<file path="src/rtl/hazard_unit_if.sv">
// Pipeline control types and the hazard/latch-control interface.
// Carries hazard inputs from the datapath and latch commands back to it.
package cpu_types_pkg;
    typedef logic [31:0] word_t;
    typedef logic [4:0]  regbits_t;
    typedef enum logic [1:0] {
        NORMAL = 2'd0,
        STALL  = 2'd1,
        FLUSH  = 2'd2
    } pipe_state_t;
endpackage

interface hazard_if;
    import cpu_types_pkg::*;

    logic        ihit;
    logic        dhit;
    logic        dREN_mem;
    logic        dWEN_mem;
    logic        dREN_ex;
    regbits_t    regWSEL_ex;
    regbits_t    rs_dec;
    regbits_t    rt_dec;
    logic        uses_rt_dec;
    logic        redirect_mem;
    logic        halt_mem;
    logic        halt_wb;
    pipe_state_t fd_state;
    pipe_state_t de_state;
    pipe_state_t em_state;
    pipe_state_t mw_state;
    logic        pc_en;
    logic        halted;
    word_t       stall_cycles;

    modport master (
        input  ihit, dhit, dREN_mem, dWEN_mem,
        input  dREN_ex, regWSEL_ex, rs_dec, rt_dec,
        input  uses_rt_dec, redirect_mem,
        input  halt_mem, halt_wb,
        output fd_state, de_state, em_state, mw_state,
        output pc_en, halted, stall_cycles
    );

    modport slave (
        output ihit, dhit, dREN_mem, dWEN_mem,
        output dREN_ex, regWSEL_ex, rs_dec, rt_dec,
        output uses_rt_dec, redirect_mem,
        output halt_mem, halt_wb,
        input  fd_state, de_state, em_state, mw_state,
        input  pc_en, halted, stall_cycles
    );
endinterface

</file>
<file path="src/rtl/hazard_unit.sv">
// Pipeline hazard unit: per-cycle latch commands, PC enable, init/halt FSM.
// Define HAZARD_PERF_EN to build the saturating stall-cycle counter.
module hazard_unit
    import cpu_types_pkg::*;
(
    input  logic     CLK,
    input  logic     nRST,
    hazard_if.master h
);

    typedef enum logic [1:0] {
        INIT   = 2'd0,
        RUN    = 2'd1,
        DRAIN  = 2'd2,
        HALTED = 2'd3
    } fsm_t;

    fsm_t state;
    fsm_t nxt;

    logic memWait;
    logic loadUse;
    logic [5:0] rule;

    assign memWait = (h.dREN_mem | h.dWEN_mem) & ~h.dhit;

    // $0 is hardwired, so a load targeting it never creates a dependency
    assign loadUse = h.dREN_ex
        && (h.regWSEL_ex != '0)
        && ((h.regWSEL_ex == h.rs_dec)
            || (h.uses_rt_dec
                && (h.regWSEL_ex == h.rt_dec)));

    // Priority-resolved to one-hot so the decoder below stays unique
    always_comb begin
        rule = '0;
        if (memWait)
            rule[0] = 1'b1;
        else if (h.halt_mem)
            rule[1] = 1'b1;
        else if (h.redirect_mem)
            rule[2] = 1'b1;
        else if (loadUse)
            rule[3] = 1'b1;
        else if (!h.ihit)
            rule[4] = 1'b1;
        else
            rule[5] = 1'b1;
    end

    always_ff @(posedge CLK) begin
        if (!nRST)
            state <= INIT;
        else
            state <= nxt;
    end

    always_comb begin
        nxt        = state;
        h.fd_state = NORMAL;
        h.de_state = NORMAL;
        h.em_state = NORMAL;
        h.mw_state = NORMAL;
        h.pc_en    = 1'b0;
        h.halted   = 1'b0;
        unique case (state)
            INIT: begin
                h.fd_state = FLUSH;
                h.de_state = FLUSH;
                h.em_state = FLUSH;
                h.mw_state = FLUSH;
                nxt        = RUN;
            end
            RUN: begin
                unique case (1'b1)
                    rule[0]: begin
                        h.fd_state = STALL;
                        h.de_state = STALL;
                        h.em_state = STALL;
                        h.mw_state = FLUSH;
                    end
                    rule[1]: begin
                        h.fd_state = FLUSH;
                        h.de_state = FLUSH;
                        h.em_state = FLUSH;
                        nxt        = DRAIN;
                    end
                    rule[2]: begin
                        h.fd_state = FLUSH;
                        h.de_state = FLUSH;
                        h.em_state = FLUSH;
                        h.pc_en    = 1'b1;
                    end
                    rule[3]: begin
                        h.fd_state = STALL;
                        h.de_state = FLUSH;
                    end
                    rule[4]: begin
                        h.fd_state = FLUSH;
                    end
                    rule[5]: begin
                        h.pc_en = 1'b1;
                    end
                    default: ;
                endcase
            end
            DRAIN: begin
                h.fd_state = FLUSH;
                h.de_state = FLUSH;
                h.em_state = FLUSH;
                if (h.halt_wb)
                    nxt = HALTED;
            end
            HALTED: begin
                h.fd_state = STALL;
                h.de_state = STALL;
                h.em_state = STALL;
                h.mw_state = STALL;
                h.halted   = 1'b1;
            end
            default: ;
        endcase
    end

`ifdef HAZARD_PERF_EN
    word_t cnt;
    logic  stallInc;

    // Halt entry is not a hazard stall, so rule 1 (index) is excluded
    assign stallInc = (state == RUN)
        && !h.pc_en && !rule[1];

    always_ff @(posedge CLK) begin
        if (!nRST)
            cnt <= '0;
        else if (stallInc && (cnt != 32'hFFFF_FFFF))
            cnt <= cnt + 32'd1;
    end

    assign h.stall_cycles = cnt;
`else
    assign h.stall_cycles = '0;
`endif

endmodule

</file>
<file path="src/flat_wrapper.sv">
// flat-port wrapper written by rule: the top's interface ports become plain ports
module hazard_unit_flat import cpu_types_pkg::*;
  (CLK, nRST, h_ihit, h_dhit, h_dREN_mem, h_dWEN_mem, h_dREN_ex, h_regWSEL_ex, h_rs_dec, h_rt_dec, h_uses_rt_dec, h_redirect_mem, h_halt_mem, h_halt_wb, h_fd_state, h_de_state, h_em_state, h_mw_state, h_pc_en, h_halted, h_stall_cycles);
  hazard_if h_i ();
  input  logic CLK;
  input  logic nRST;
  input wire logic [$bits(h_i.ihit)-1:0] h_ihit;
  input wire logic [$bits(h_i.dhit)-1:0] h_dhit;
  input wire logic [$bits(h_i.dREN_mem)-1:0] h_dREN_mem;
  input wire logic [$bits(h_i.dWEN_mem)-1:0] h_dWEN_mem;
  input wire logic [$bits(h_i.dREN_ex)-1:0] h_dREN_ex;
  input wire logic [$bits(h_i.regWSEL_ex)-1:0] h_regWSEL_ex;
  input wire logic [$bits(h_i.rs_dec)-1:0] h_rs_dec;
  input wire logic [$bits(h_i.rt_dec)-1:0] h_rt_dec;
  input wire logic [$bits(h_i.uses_rt_dec)-1:0] h_uses_rt_dec;
  input wire logic [$bits(h_i.redirect_mem)-1:0] h_redirect_mem;
  input wire logic [$bits(h_i.halt_mem)-1:0] h_halt_mem;
  input wire logic [$bits(h_i.halt_wb)-1:0] h_halt_wb;
  output wire logic [$bits(h_i.fd_state)-1:0] h_fd_state;
  output wire logic [$bits(h_i.de_state)-1:0] h_de_state;
  output wire logic [$bits(h_i.em_state)-1:0] h_em_state;
  output wire logic [$bits(h_i.mw_state)-1:0] h_mw_state;
  output wire logic [$bits(h_i.pc_en)-1:0] h_pc_en;
  output wire logic [$bits(h_i.halted)-1:0] h_halted;
  output wire logic [$bits(h_i.stall_cycles)-1:0] h_stall_cycles;
  assign h_i.ihit = h_ihit;
  assign h_i.dhit = h_dhit;
  assign h_i.dREN_mem = h_dREN_mem;
  assign h_i.dWEN_mem = h_dWEN_mem;
  assign h_i.dREN_ex = h_dREN_ex;
  assign h_i.regWSEL_ex = h_regWSEL_ex;
  assign h_i.rs_dec = h_rs_dec;
  assign h_i.rt_dec = h_rt_dec;
  assign h_i.uses_rt_dec = h_uses_rt_dec;
  assign h_i.redirect_mem = h_redirect_mem;
  assign h_i.halt_mem = h_halt_mem;
  assign h_i.halt_wb = h_halt_wb;
  assign h_fd_state = h_i.fd_state;
  assign h_de_state = h_i.de_state;
  assign h_em_state = h_i.em_state;
  assign h_mw_state = h_i.mw_state;
  assign h_pc_en = h_i.pc_en;
  assign h_halted = h_i.halted;
  assign h_stall_cycles = h_i.stall_cycles;
  hazard_unit u_core (.CLK(CLK), .nRST(nRST), .h(h_i));
endmodule
</file>
<file path="config.mk">
export PLATFORM = ihp-sg13g2
export DESIGN_NAME = hazard_unit_flat
export DESIGN_NICKNAME = d
export VERILOG_FILES = /design/src/rtl/hazard_unit_if.sv /design/src/rtl/hazard_unit.sv /design/src/flat_wrapper.sv
export SDC_FILE = /design/constraint.sdc
export NUM_CORES = 1
export LEC_CHECK = 0
export BUFFER_PORTS_ARGS = -buffer_cell sg13g2_buf_2
export CAP_MARGIN = 25
export CORE_AREA = 17 17 80 83
export CTS_BUF_LIST = sg13g2_buf_8
export DETAILED_ROUTE_END_ITERATION = 16
export DIE_AREA = 0 0 97 100
export PLACE_DENSITY = 0.57
export SYNTH_ARGS = -nofsm -noshare
export SYNTH_HDL_FRONTEND = slang
export SYNTH_SLANG_ARGS = --single-unit
</file>
<file path="constraint.sdc">
create_clock -name CLK -period 0.8 [get_ports CLK]
set_input_delay 0.04 -clock CLK [delete_from_list [all_inputs] [get_ports CLK]]
set_output_delay 0.04 -clock CLK [all_outputs]
set_load 0.02 [all_outputs]
</file>
Word-level counts from Yosys, hierarchy flattened --
Cells that the tools add are included.
Operators by class: add/subtract/negate cells 0, multiply operators 0, divide/modulo/power cells 0, magnitude comparators 0, equality and inequality tests 7, shift-type cells 0, multiplexer cells 24, bitwise logic cells 3, reductions and logical operators 14
Operators by type and width (number):
- one-hot mux 2 bit (3 select lines) | 5
- one-hot mux 2 bit (2 select lines) | 3
- == test 5 bit | 2
- two-way mux 1 bit | 9
- two-way mux 2 bit | 4
- OR reduction 2 bit | 4
- OR reduction 3 bit | 2
- two-way mux 5 bit | 1
- nonzero test 5 bit | 1
- == test 2 bit (second input constant) | 2
- two-way mux 4 bit | 1
- logical AND 1 bit | 3
- two-way mux 3 bit | 1
- AND reduction 3 bit | 1
- nonzero test 3 bit | 1
- == test 2 x 1 -> 1 bit (second input constant) | 1
- logical NOT 2 bit | 1
- != test 2 x 1 -> 1 bit (second input constant) | 1
- != test 2 bit (second input constant) | 1
- AND 1 bit | 1
- logical OR 1 bit | 1
- inverter 1 bit | 1
- OR 1 bit | 1
Storage, ports and cells: register bits after elaboration 2, latch bits 0, RAM bits 0, ROM bits 0, input bits 26, output and inout port bits 42, word-level logic and storage cells 49, memories kept 0

Depth between registers and ports, before layout --
Gate-level depths: netlist (run 1).
word-level depth 11, depth in mapped cells 5, mapped depth without buffers 5

Worst setup path before layout (run 1) --
No wires, ideal clock.
path type reg-to-output, start register u_core.state[1], end output h_de_state[1], data arrival time 0.732 ns, required time 0.760 ns, slack 0.028 ns, cell stages (with the launch flop) 5, buffers on the path 0, cells stage by stage dfrbpq_1 inv_1 nand2_1 o21ai_1 nand2b_2
Between the ends: longest elaborated chain between the ends 3, elaborated cells between the ends (all ways) 6, those cells by class eq/ne (3); mux (1); reduce/logical (2)
Ends and longest elaborated chain:
- from (decl) | line hazard_unit.sv:18 | fsm_t state;
- from (signal assigned) | line hazard_unit.sv:55 | state <= nxt;
- == test 2 bit or logical NOT 2 bit (tied branches) | line hazard_unit.sv:66 | unique case (state)
- OR reduction 2 bit (no line)
- one-hot mux 2 bit (3 select lines) (*) | line hazard_unit.sv:66
- to (decl) | line flat_wrapper.sv:20 | output wire logic [$bits(h_i.de_state)-1:0] h_de_state;
Mark *: on every way between the ends. The rest lies on a longest branch, timed or not.

Final worst setup path (run 1) --
start input h_rt_dec[4], end output h_pc_en
Between the ends: longest elaborated chain between the ends 11
Ends and longest elaborated chain:
- from (decl) | line flat_wrapper.sv:14 | input wire logic [$bits(h_i.rt_dec)-1:0] h_rt_dec;
- == test 5 bit | line hazard_unit.sv:32 | && (h.regWSEL_ex == h.rt_dec)));
- logical AND 1 bit | line hazard_unit.sv:32
- logical OR 1 bit | line hazard_unit.sv:31 | || (h.uses_rt_dec
- logical AND 1 bit | line hazard_unit.sv:30 | && ((h.regWSEL_ex == h.rs_dec)
- two-way mux 2 bit | line hazard_unit.sv:43 | else if (loadUse)
- two-way mux 3 bit | line hazard_unit.sv:41 | else if (h.redirect_mem)
- two-way mux 4 bit | line hazard_unit.sv:39 | else if (h.halt_mem)
- two-way mux 5 bit | line hazard_unit.sv:37 | if (memWait)
- OR reduction 2 bit (no line)
- two-way mux 1 bit | line hazard_unit.sv:75 | unique case (1'b1)
- two-way mux 1 bit | line hazard_unit.sv:66
- to (decl) | line flat_wrapper.sv:23 | output wire logic [$bits(h_i.pc_en)-1:0] h_pc_en;
No other way between the ends.

==> flow_summary.json, run 1 <==
{
  "slew_headroom_pct": 92.6,
  "combinationalPowerShare_pct": 39.8,
  "drive_gt1_share_pct": 36.8,
  "switchingPower_mw": 0.220,
  "cpPeakStageDelay_ns": 0.15,
  "final_common_cell": "tielo",
  "ys_seq_area_share_pct": 11.6,
  "grt_pass1_vias": 532,
  "taps": 0,
  "synth_area_per_cell_um2": 10.1,
  "antenna_found_initial": 0,
  "grt_pass1_wl_um": 3720,
  "final_cell_mix": "tielo (32), buf_2 (27), buf_8 (10), xor2_1 (9), o21ai_1 (6)",
  "synth_area_leaders": "buf_1 (29%), xor2_1 (16%), dfrbpq_1 (12%), o21ai_1 (6.5%), nor2_1 (3.4%)",
  "antennaDiodeCount": 0,
  "grt_usage_pct": 3.87,
  "tightest_slew_ns": 0.184,
  "portBuffers": 35,
  "fin_cells": 125,
  "min_period_ns": 0.829,
  "vias_per_cell": 3.88,
  "largestRegisters": "u_core.state (2)",
  "h-tree-depth": 1,
  "largest_register": "u_core.state",
  "violations": "negative setup slack",
  "crit_chain": "buf_2, xor2_1, nor4_2, a22oi_1, nor3_1, nor3_2, buf_2",
  "finish.utilization_pct": 39.4,
  "clock_tree.buffer_depth": 2,
  "status": "finished, violations left",
  "rsz0062_at_grt": "yes",
  "drv_slew": 0,
  "final_antenna_net_count": 0,
  "power_frac_clock_pct": 41.7,
  "syn_inst": 83,
  "yosys.area.top_type_share_pct": 29.3,
  "hold_viol": 0,
  "cts.sinks": 2,
  "grt_start_max_net_pins": 7,
  "dp_hpwl_um": 2430,
  "power.internal_mw": 0.567,
  "synthDistinctLibCells": 24,
  "dieArea_mm2": 0.00970,
  "power_leakage_nw": 153,
  "max_cap_violations": 0,
  "ir_drop_v": 0.00304,
  "synth_top_area_cell": "buf_1",
  "yosysWarnings": 1,
  "clkTransAtPathRegs_ns": 0.02,
  "cts_tree": "done",
  "finalClockSkew_ns": 0.000197,
  "fanout_violations": 0,
  "start_util_pct": 22.3,
  "pwr-share-seq_pct": 18.5,
  "drt-pass1-iter-count": 4,
  "crit_buf_inv": 2,
  "syn-cell-area_um2": 842,
  "power.density_mw_per_mm2": 530,
  "numCtsBuffers": 3,
  "layout.nets": 153,
  "wl_um": 2740,
  "hp-class": "primary input to flop",
  "setup_viol": 4,
  "core_area_mm2": 0.00377,
  "timing.final.ws_setup_ns": -0.0288,
  "route.detailed.drc": 0,
  "ys_seq_elements": 2,
  "cts-root-buf": "buf_8",
  "regArea_um2": 98.0,
  "clk_latency_ns": 0.11,
  "cp-end-kind": "output pin",
  "area_growth_pct": 76.5,
  "wl_per_cell_um": 21.9,
  "placed_cells": 120,
  "n_fill_cell": 253,
  "rows": 16,
  "place.gp.congestion": 0.511,
  "largest_register_ffs": 2,
  "vias": 485,
  "die_height_um": 100,
  "crit_path_frequent_cell": "buf_2",
  "critical-path-top-delay-family": "simple AND/OR/NAND/NOR gates",
  "cp_max_fo": 4,
  "num_io_pins": 68,
  "fp.dieW_um": 97,
  "grt-ovfl-total": 0,
  "critPathRequiredTime_ns": 0.76,
  "multiInputGateArea_um2": 472,
  "arrival_ns": 0.79,
  "crit_type": "primary input to output pin",
  "fin_crit_sh_pct": 104,
  "p_sw_share_pct": 28.0,
  "cts_hold_buf": 0,
  "fmax_ghz": 1.21,
  "slowest_stage": "nor3_1",
  "critPathLaunchType": "primary input",
  "drt_iter0_markers": 17
}
[cell usage after synthesis (all sizes together)]
cell type,instances
inv,4
nand2b,1
xor2,9
nor3,3
tiehi,1
nand3,1
nor4,1
a21o,1
a22oi,1
and2,3
and3,1
nor2b,2
or3,1
o21ai,6
dfrbpq,2
tielo,1
buf,34
or2,1
a21oi,3
nor2,4
xnor2,1
or4,1
nand2,1
[metal layers]
layer | vias to the layer above | part of all wire, % | wire length [um] | track usage (%)
Metal1 | 286 | - | - | -
Metal2 | 195 | 62 | 1710 | 11.2
Metal3 | 4 | 37 | 1020 | 5.17
Metal4 | 0 | 0.44 | 12 | 0
Metal5 | - | 0 | 0 | 0
[per-stage QoR]
| step | total power, mW | setup slack [ns] | TNS, ns | area [um2] | hold slack [ns] |
|---|---|---|---|---|---|
| after floorplan | 0.329 | 0.0283 | 0 | 1070 | 0.125 |
| after global placement | 0.388 | -0.0511 | -0.183 | 1170 | 0.210 |
| after detailed placement | 0.389 | -0.0707 | -0.223 | 1170 | 0.209 |
| after CTS | 0.760 | -0.0299 | -0.115 | 1390 | 0.0885 |
| after global routing | 0.834 | -0.0994 | -0.371 | 1490 | 0.0972 |
| final | 0.788 | -0.0288 | -0.103 | 1490 | 0.0903 |
[final cells by class]
cell class	instances	share of cell area, %
repair buffers	41	38.7
multi-input cells	41	31.7
tie cells	34	16.6
flip-flops and latches	2	6.59
clock buffers	3	4.76
inverters	4	1.59
[path summary, 6_finish.rpt]
path / end / depth (start not counted) / slack (ns) / startpoint
hold / removal: u_core.state[1] / 3 / 0.09 / nRST
setup reg to reg: u_core.state[0] / 4 / 0.15 / u_core.state[0]
setup / recovery: h_pc_en / 7 / -0.03 / h_rt_dec[4]
hold reg to reg: u_core.state[1] / 2 / 0.36 / u_core.state[1]
[logic make-up after synthesis]
| kind of cell | synth area share (%) |
|---|---|
| buffers and inverters | 31.9 |
| DFF | 11.6 |
| xor gates and xnor gates | 17.2 |
| and+or+nand+nor | 25.0 |
| AOI/OAI and AO/OA | 12.5 |
| other | 1.72 |
[power groups by stage]
stage               Combinational (mW)  Sequential (mW)  Clock (mW)
floorplan                        0.182            0.148           0
global placement                 0.242            0.146           0
detailed placement               0.243            0.146           0
CTS                              0.281            0.145       0.333
global route                     0.337            0.146       0.351
finish                           0.313            0.146       0.329
[timing repair]
| item | 4_1_cts | 5_1_grt |
|---|---|---|
| setup endpoints to repair | 4 | 5 |
| setup buffers | 1 | 1 |
| pin swaps | 9 | 7 |
| resized for setup | 9 | 9 |
| gates cloned | 0 | 0 |
| endpoints found under the hold margin | 0 | 0 |
[worst reg2reg max path, stage delays in order (launching register included)]
cell,delay (ns)
dfrbpq_1,0.16
buf_1,0.11
or2_1,0.12
o21ai_1,0.09
a21oi_1,0.05
(Power assumes the default switching activity.)
==> run 2: changes to the inputs <==
REMOVE_ABC_BUFFERS = 1   (was default)
==> flow_summary.json, run 2 (synthesis results as in run 1) <==
{
  "status": "finished, violations left",
  "violations": "negative setup slack",
  "tns_ns": -0.149,
  "num_io_pins": 68,
  "largest_register": "u_core.state",
  "dr_wl_metal4_um": 2,
  "timing.final.ws_setup_ns": -0.0685,
  "vias_per_cell": 4.09,
  "cts_tree": "done",
  "power_leakage_nw": 153,
  "vias": 520,
  "critPathLaunchType": "primary input",
  "final_common_cell": "tielo",
  "start_util_pct": 22.3,
  "min_period_ns": 0.868,
  "critPathRequiredTime_ns": 0.76,
  "wl_um": 2880,
  "fp.dieW_um": 97,
  "placed_cells": 121,
  "hp-class": "primary input to flop",
  "clock_tree.buffer_depth": 2,
  "core_area_mm2": 0.00377,
  "drv_slew": 0,
  "crit_type": "primary input to output pin",
  "fmax_ghz": 1.15,
  "h-tree-depth": 1,
  "dp_hpwl_um": 2410,
  "dieArea_mm2": 0.00970,
  "taps": 0,
  "cts.sinks": 2,
  "max_cap_violations": 0,
  "largestRegisters": "u_core.state (2)",
  "cp-end-kind": "output pin",
  "ir_drop_v": 0.00333,
  "power.internal_mw": 0.562,
  "cts_hold_buf": 0,
  "placed_cell_area_mm2": 0.00118,
  "cp_max_fo": 4,
  "cts-root-buf": "buf_8",
  "area_growth_pct": 75.0,
  "fin_crit_sh_pct": 109,
  "power.density_mw_per_mm2": 538,
  "finish.utilization_pct": 39.0,
  "final_antenna_net_count": 0,
  "grt_pass1_vias": 576,
  "clk_latency_ns": 0.12,
  "clkTransAtPathRegs_ns": 0.02,
  "hold_viol": 0,
  "whs_ns": 0.0823,
  "place.gp.congestion": 0.488,
  "post-place-ws_ns": -0.0722,
  "grt_start_max_net_pins": 7,
  "route.detailed.drc": 0,
  "drive_gt1_share_pct": 40.2,
  "finalClockSkew_ns": 0.000164,
  "grt-ovfl-total": 0,
  "setup_viol": 4,
  "p_sw_share_pct": 29.1,
  "slew_headroom_pct": 93.2,
  "die_height_um": 100,
  "pwr-share-seq_pct": 18.5,
  "arrival_ns": 0.83,
  "rsz0062_at_grt": "yes",
  "drt-pass1-iter-count": 2,
  "final_cell_mix": "tielo (32), buf_2 (31), xor2_1 (9), buf_8 (7), o21ai_1 (6)",
  "antenna_found_initial": 0,
  "numCtsBuffers": 3,
  "drt_iter0_markers": 14,
  "fanout_violations": 0,
  "largest_register_ffs": 2,
  "dr_wl_metal3_um": 1110,
  "n_fill_cell": 262,
  "design_area_mm2": 0.00147,
  "finalPower_mw": 0.793,
  "antennaDiodeCount": 0,
  "fin_cells": 127,
  "grt_usage_pct": 4.00,
  "grt_pass1_wl_um": 3870,
  "switchingPower_mw": 0.231,
  "route.layer.metal2.wl_um": 1770,
  "tightest_slew_ns": 0.172,
  "combinationalPowerShare_pct": 39.2,
  "layout.nets": 155,
  "rows": 16,
  "wl_per_cell_um": 22.7,
  "portBuffers": 35,
  "power_frac_clock_pct": 42.3
}
[run 2: layer usage]
layer	vias up	GRT usage (%)	share of wire [%]
Metal5	-	0	0
Metal4	0	0	0.069
Metal3	2	5.43	39
Metal2	231	11.5	61
Metal1	287	-	-
[run 2: repair_timing]
action	4_1_cts	5_1_grt
resized for setup	11	8
setup buffers	1	2
hold endpoints to repair	0	0
pin swaps	12	9
cloned	0	0
endpoints found under the setup margin	5	5
[run 2: power by group through the flow]
stage / Combinational (mW) / Clock [mW] / Sequential [mW]
detailed placement: 0.245 / 0 / 0.146
global route: 0.334 / 0.355 / 0.147
global placement: 0.244 / 0 / 0.146
floorplan: 0.149 / 0 / 0.148
finish: 0.311 / 0.336 / 0.147
CTS: 0.285 / 0.340 / 0.146
[run 2: worst max-delay path, cell delays in order]
cell and delay, ns:
buf_16 0.06, xor2_1 0.11, nor4_2 0.15, a22oi_1 0.14
buf_1 0.11, nor3_2 0.09, nor3_2 0.05, buf_2 0.10
[run 2: cell type report]
cell class | count | area, um2 | share of cell area, %
clock buffer | 3 | 70.8 | 4.80
tie | 34 | 247 | 16.7
multi-input combinational | 41 | 484 | 32.9
sequential | 2 | 99.8 | 6.77
inverter | 4 | 23.6 | 1.60
timing repair buffer | 43 | 548 | 37.2
[run 2: final timing paths]
check	slack, ns	depth (start not counted)	to	startpoint
worst max-delay path	-0.07	8	h_pc_en	h_rt_dec[1]
worst min-delay path	0.08	3	u_core.state[1]	nRST
worst max register to register	0.15	4	u_core.state[1]	u_core.state[0]
worst min register to register	0.34	2	u_core.state[1]	u_core.state[1]
==> run 3: changes to the inputs <==
ABC_CLOCK_PERIOD_IN_PS = 800   (was default)
CTS_BUF_LIST = sg13g2_buf_16   (was sg13g2_buf_8)
==> flow_summary.json, run 3 (synthesis results as in run 1) <==
{
  "final_antenna_net_count": 0,
  "fp.dieW_um": 97,
  "antennaDiodeCount": 0,
  "cp_max_fo": 4,
  "violations": "negative setup slack",
  "grt_pass1_wl_um": 3910,
  "post-place-ws_ns": -0.0722,
  "status": "finished, violations left",
  "crit_type": "primary input to output pin",
  "taps": 0,
  "numCtsBuffers": 3,
  "cp-end-kind": "output pin",
  "h-tree-depth": 1,
  "vias_per_cell": 4.09,
  "cts.sinks": 2,
  "tightest_slew_ns": 0.172,
  "dp_hpwl_um": 2410,
  "largest_register_ffs": 2,
  "n_fill_cell": 255,
  "route.layer.metal2.wl_um": 1770,
  "r2r_start": "u_core.state[0]",
  "timing.final.ws_setup_ns": -0.0690,
  "worst_r2r_endpoint": "u_core.state[1]",
  "area_growth_pct": 82.8,
  "drive_gt1_share_pct": 40.2,
  "power_frac_clock_pct": 58.2,
  "drv_slew": 0,
  "vias": 519,
  "layout.nets": 155,
  "slew_headroom_pct": 93.1,
  "route.detailed.drc": 0,
  "cts_tree": "done",
  "antenna_found_initial": 0,
  "place.gp.congestion": 0.488,
  "multiInputGateArea_um2": 484,
  "setup_viol": 4,
  "power.internal_mw": 0.831,
  "switchingPower_mw": 0.263,
  "hold_end": "u_core.state[1]",
  "fmax_ghz": 1.15,
  "grt_usage_pct": 4.05,
  "grt_pass1_vias": 577,
  "final_common_cell": "tielo",
  "rsz0062_at_grt": "yes",
  "max_cap_violations": 0,
  "cts_hold_buf": 0,
  "start_util_pct": 22.3,
  "pwr-share-seq_pct": 13.4,
  "portBuffers": 35,
  "drt-pass1-iter-count": 2,
  "grt_start_max_net_pins": 7,
  "dr_wl_metal3_um": 1120,
  "combinationalPowerShare_pct": 28.4,
  "drt_iter0_markers": 7,
  "power_leakage_nw": 151,
  "hp-start": "nRST",
  "regArea_um2": 99.8,
  "rows": 16,
  "core_area_mm2": 0.00377,
  "arrival_ns": 0.83,
  "clkTransAtPathRegs_ns": 0.02,
  "cts-root-buf": "buf_16",
  "wl_um": 2890,
  "critPathLaunchType": "primary input",
  "num_io_pins": 68,
  "p_sw_share_pct": 24.1,
  "clk_latency_ns": 0.12,
  "grt-ovfl-total": 0,
  "largest_register": "u_core.state",
  "dr_wl_metal4_um": 0,
  "die_height_um": 100,
  "fanout_violations": 0,
  "clock_tree.buffer_depth": 2,
  "hp-class": "primary input to flop",
  "ff2ff_setup_slack_ns": 0.15,
  "critPathRequiredTime_ns": 0.76,
  "largestRegisters": "u_core.state (2)",
  "power.density_mw_per_mm2": 712,
  "reg2reg_depth": 4,
  "ir_drop_v": 0.00572,
  "hold_path_depth": 3,
  "final_cell_mix": "tielo (32), buf_2 (31), xor2_1 (9), o21ai_1 (6), buf_16 (6)",
  "finalClockSkew_ns": 0.000106,
  "finish.utilization_pct": 40.8,
  "min_period_ns": 0.869,
  "wl_per_cell_um": 22.8,
  "fin_crit_sh_pct": 109,
  "dieArea_mm2": 0.00970,
  "hold_viol": 0
}
[run 3: cell count changes in the layout (fill, tap and decap cells not counted)]
cell	change
buf_16	+3
buf_8	-3
[run 3: timing repair]
| item | 4_1_cts | 5_1_grt |
|---|---|---|
| gates resized for setup | 11 | 8 |
| endpoints found under the setup margin | 5 | 5 |
| setup buffers | 1 | 2 |
| pin swaps | 12 | 9 |
[run 3: power by group through the flow]
stage                     sequential (mW)  clock [mW]  combinational, mW
final                               0.147       0.637              0.311
after global routing                0.147       0.658              0.334
after global placement              0.146           0              0.244
after CTS                           0.146       0.644              0.285
after detailed placement            0.146           0              0.245
after floorplan                     0.148           0              0.149
[run 3: area by class of cell]
class / instances / share of cell area [%]
inverter: 4 / 1.53
sequential: 2 / 6.49
tie: 34 / 16.0
clock buffer: 3 / 8.84
timing repair buffer: 43 / 35.6
multi-input combinational: 41 / 31.5
[run 3: worst max-delay path, stage by stage]
cell	delay, ns
buf_16	0.06
xor2_1	0.11
nor4_2	0.15
a22oi_1	0.14
buf_1	0.11
nor3_2	0.09
nor3_2	0.05
buf_2	0.10
[run 3: worst max path at each step]
| stage | from | to | slack, ns |
|---|---|---|---|
| finish | h_rt_dec[1] | h_pc_en | -0.07 |
| global route | h_rt_dec[1] | h_pc_en | -0.15 |
| CTS | h_rt_dec[1] | h_de_state[1] | -0.04 |
| detailed placement | h_regWSEL_ex[0] | h_de_state[1] | -0.07 |
| global placement | h_regWSEL_ex[0] | h_fd_state[1] | -0.06 |
| floorplan | u_core.state[1] | h_de_state[1] | 0.03 |
[run 3: metrics by stage]
stage               instances  TNS [ns]  instance area, um2  power (mW)  hold slack [ns]
CTS                       125    -0.148                1460        1.07           0.0834
detailed placement        121    -0.241                1180       0.391            0.208
finish                    127    -0.150                1540        1.09           0.0836
global route              127    -0.473                1540        1.14           0.0892
floorplan                  81         0                 827       0.296            0.125
global placement          121    -0.214                1180       0.391            0.203
[run 3: per-layer routing]
layer   global-route usage (%)  share of wire (%)  up-vias
Metal5                       0                  0        -
Metal4                       0                  0        0
Metal3                    5.55                 39        0
Metal2                    11.6                 61      232
Metal1                       -                  -      287
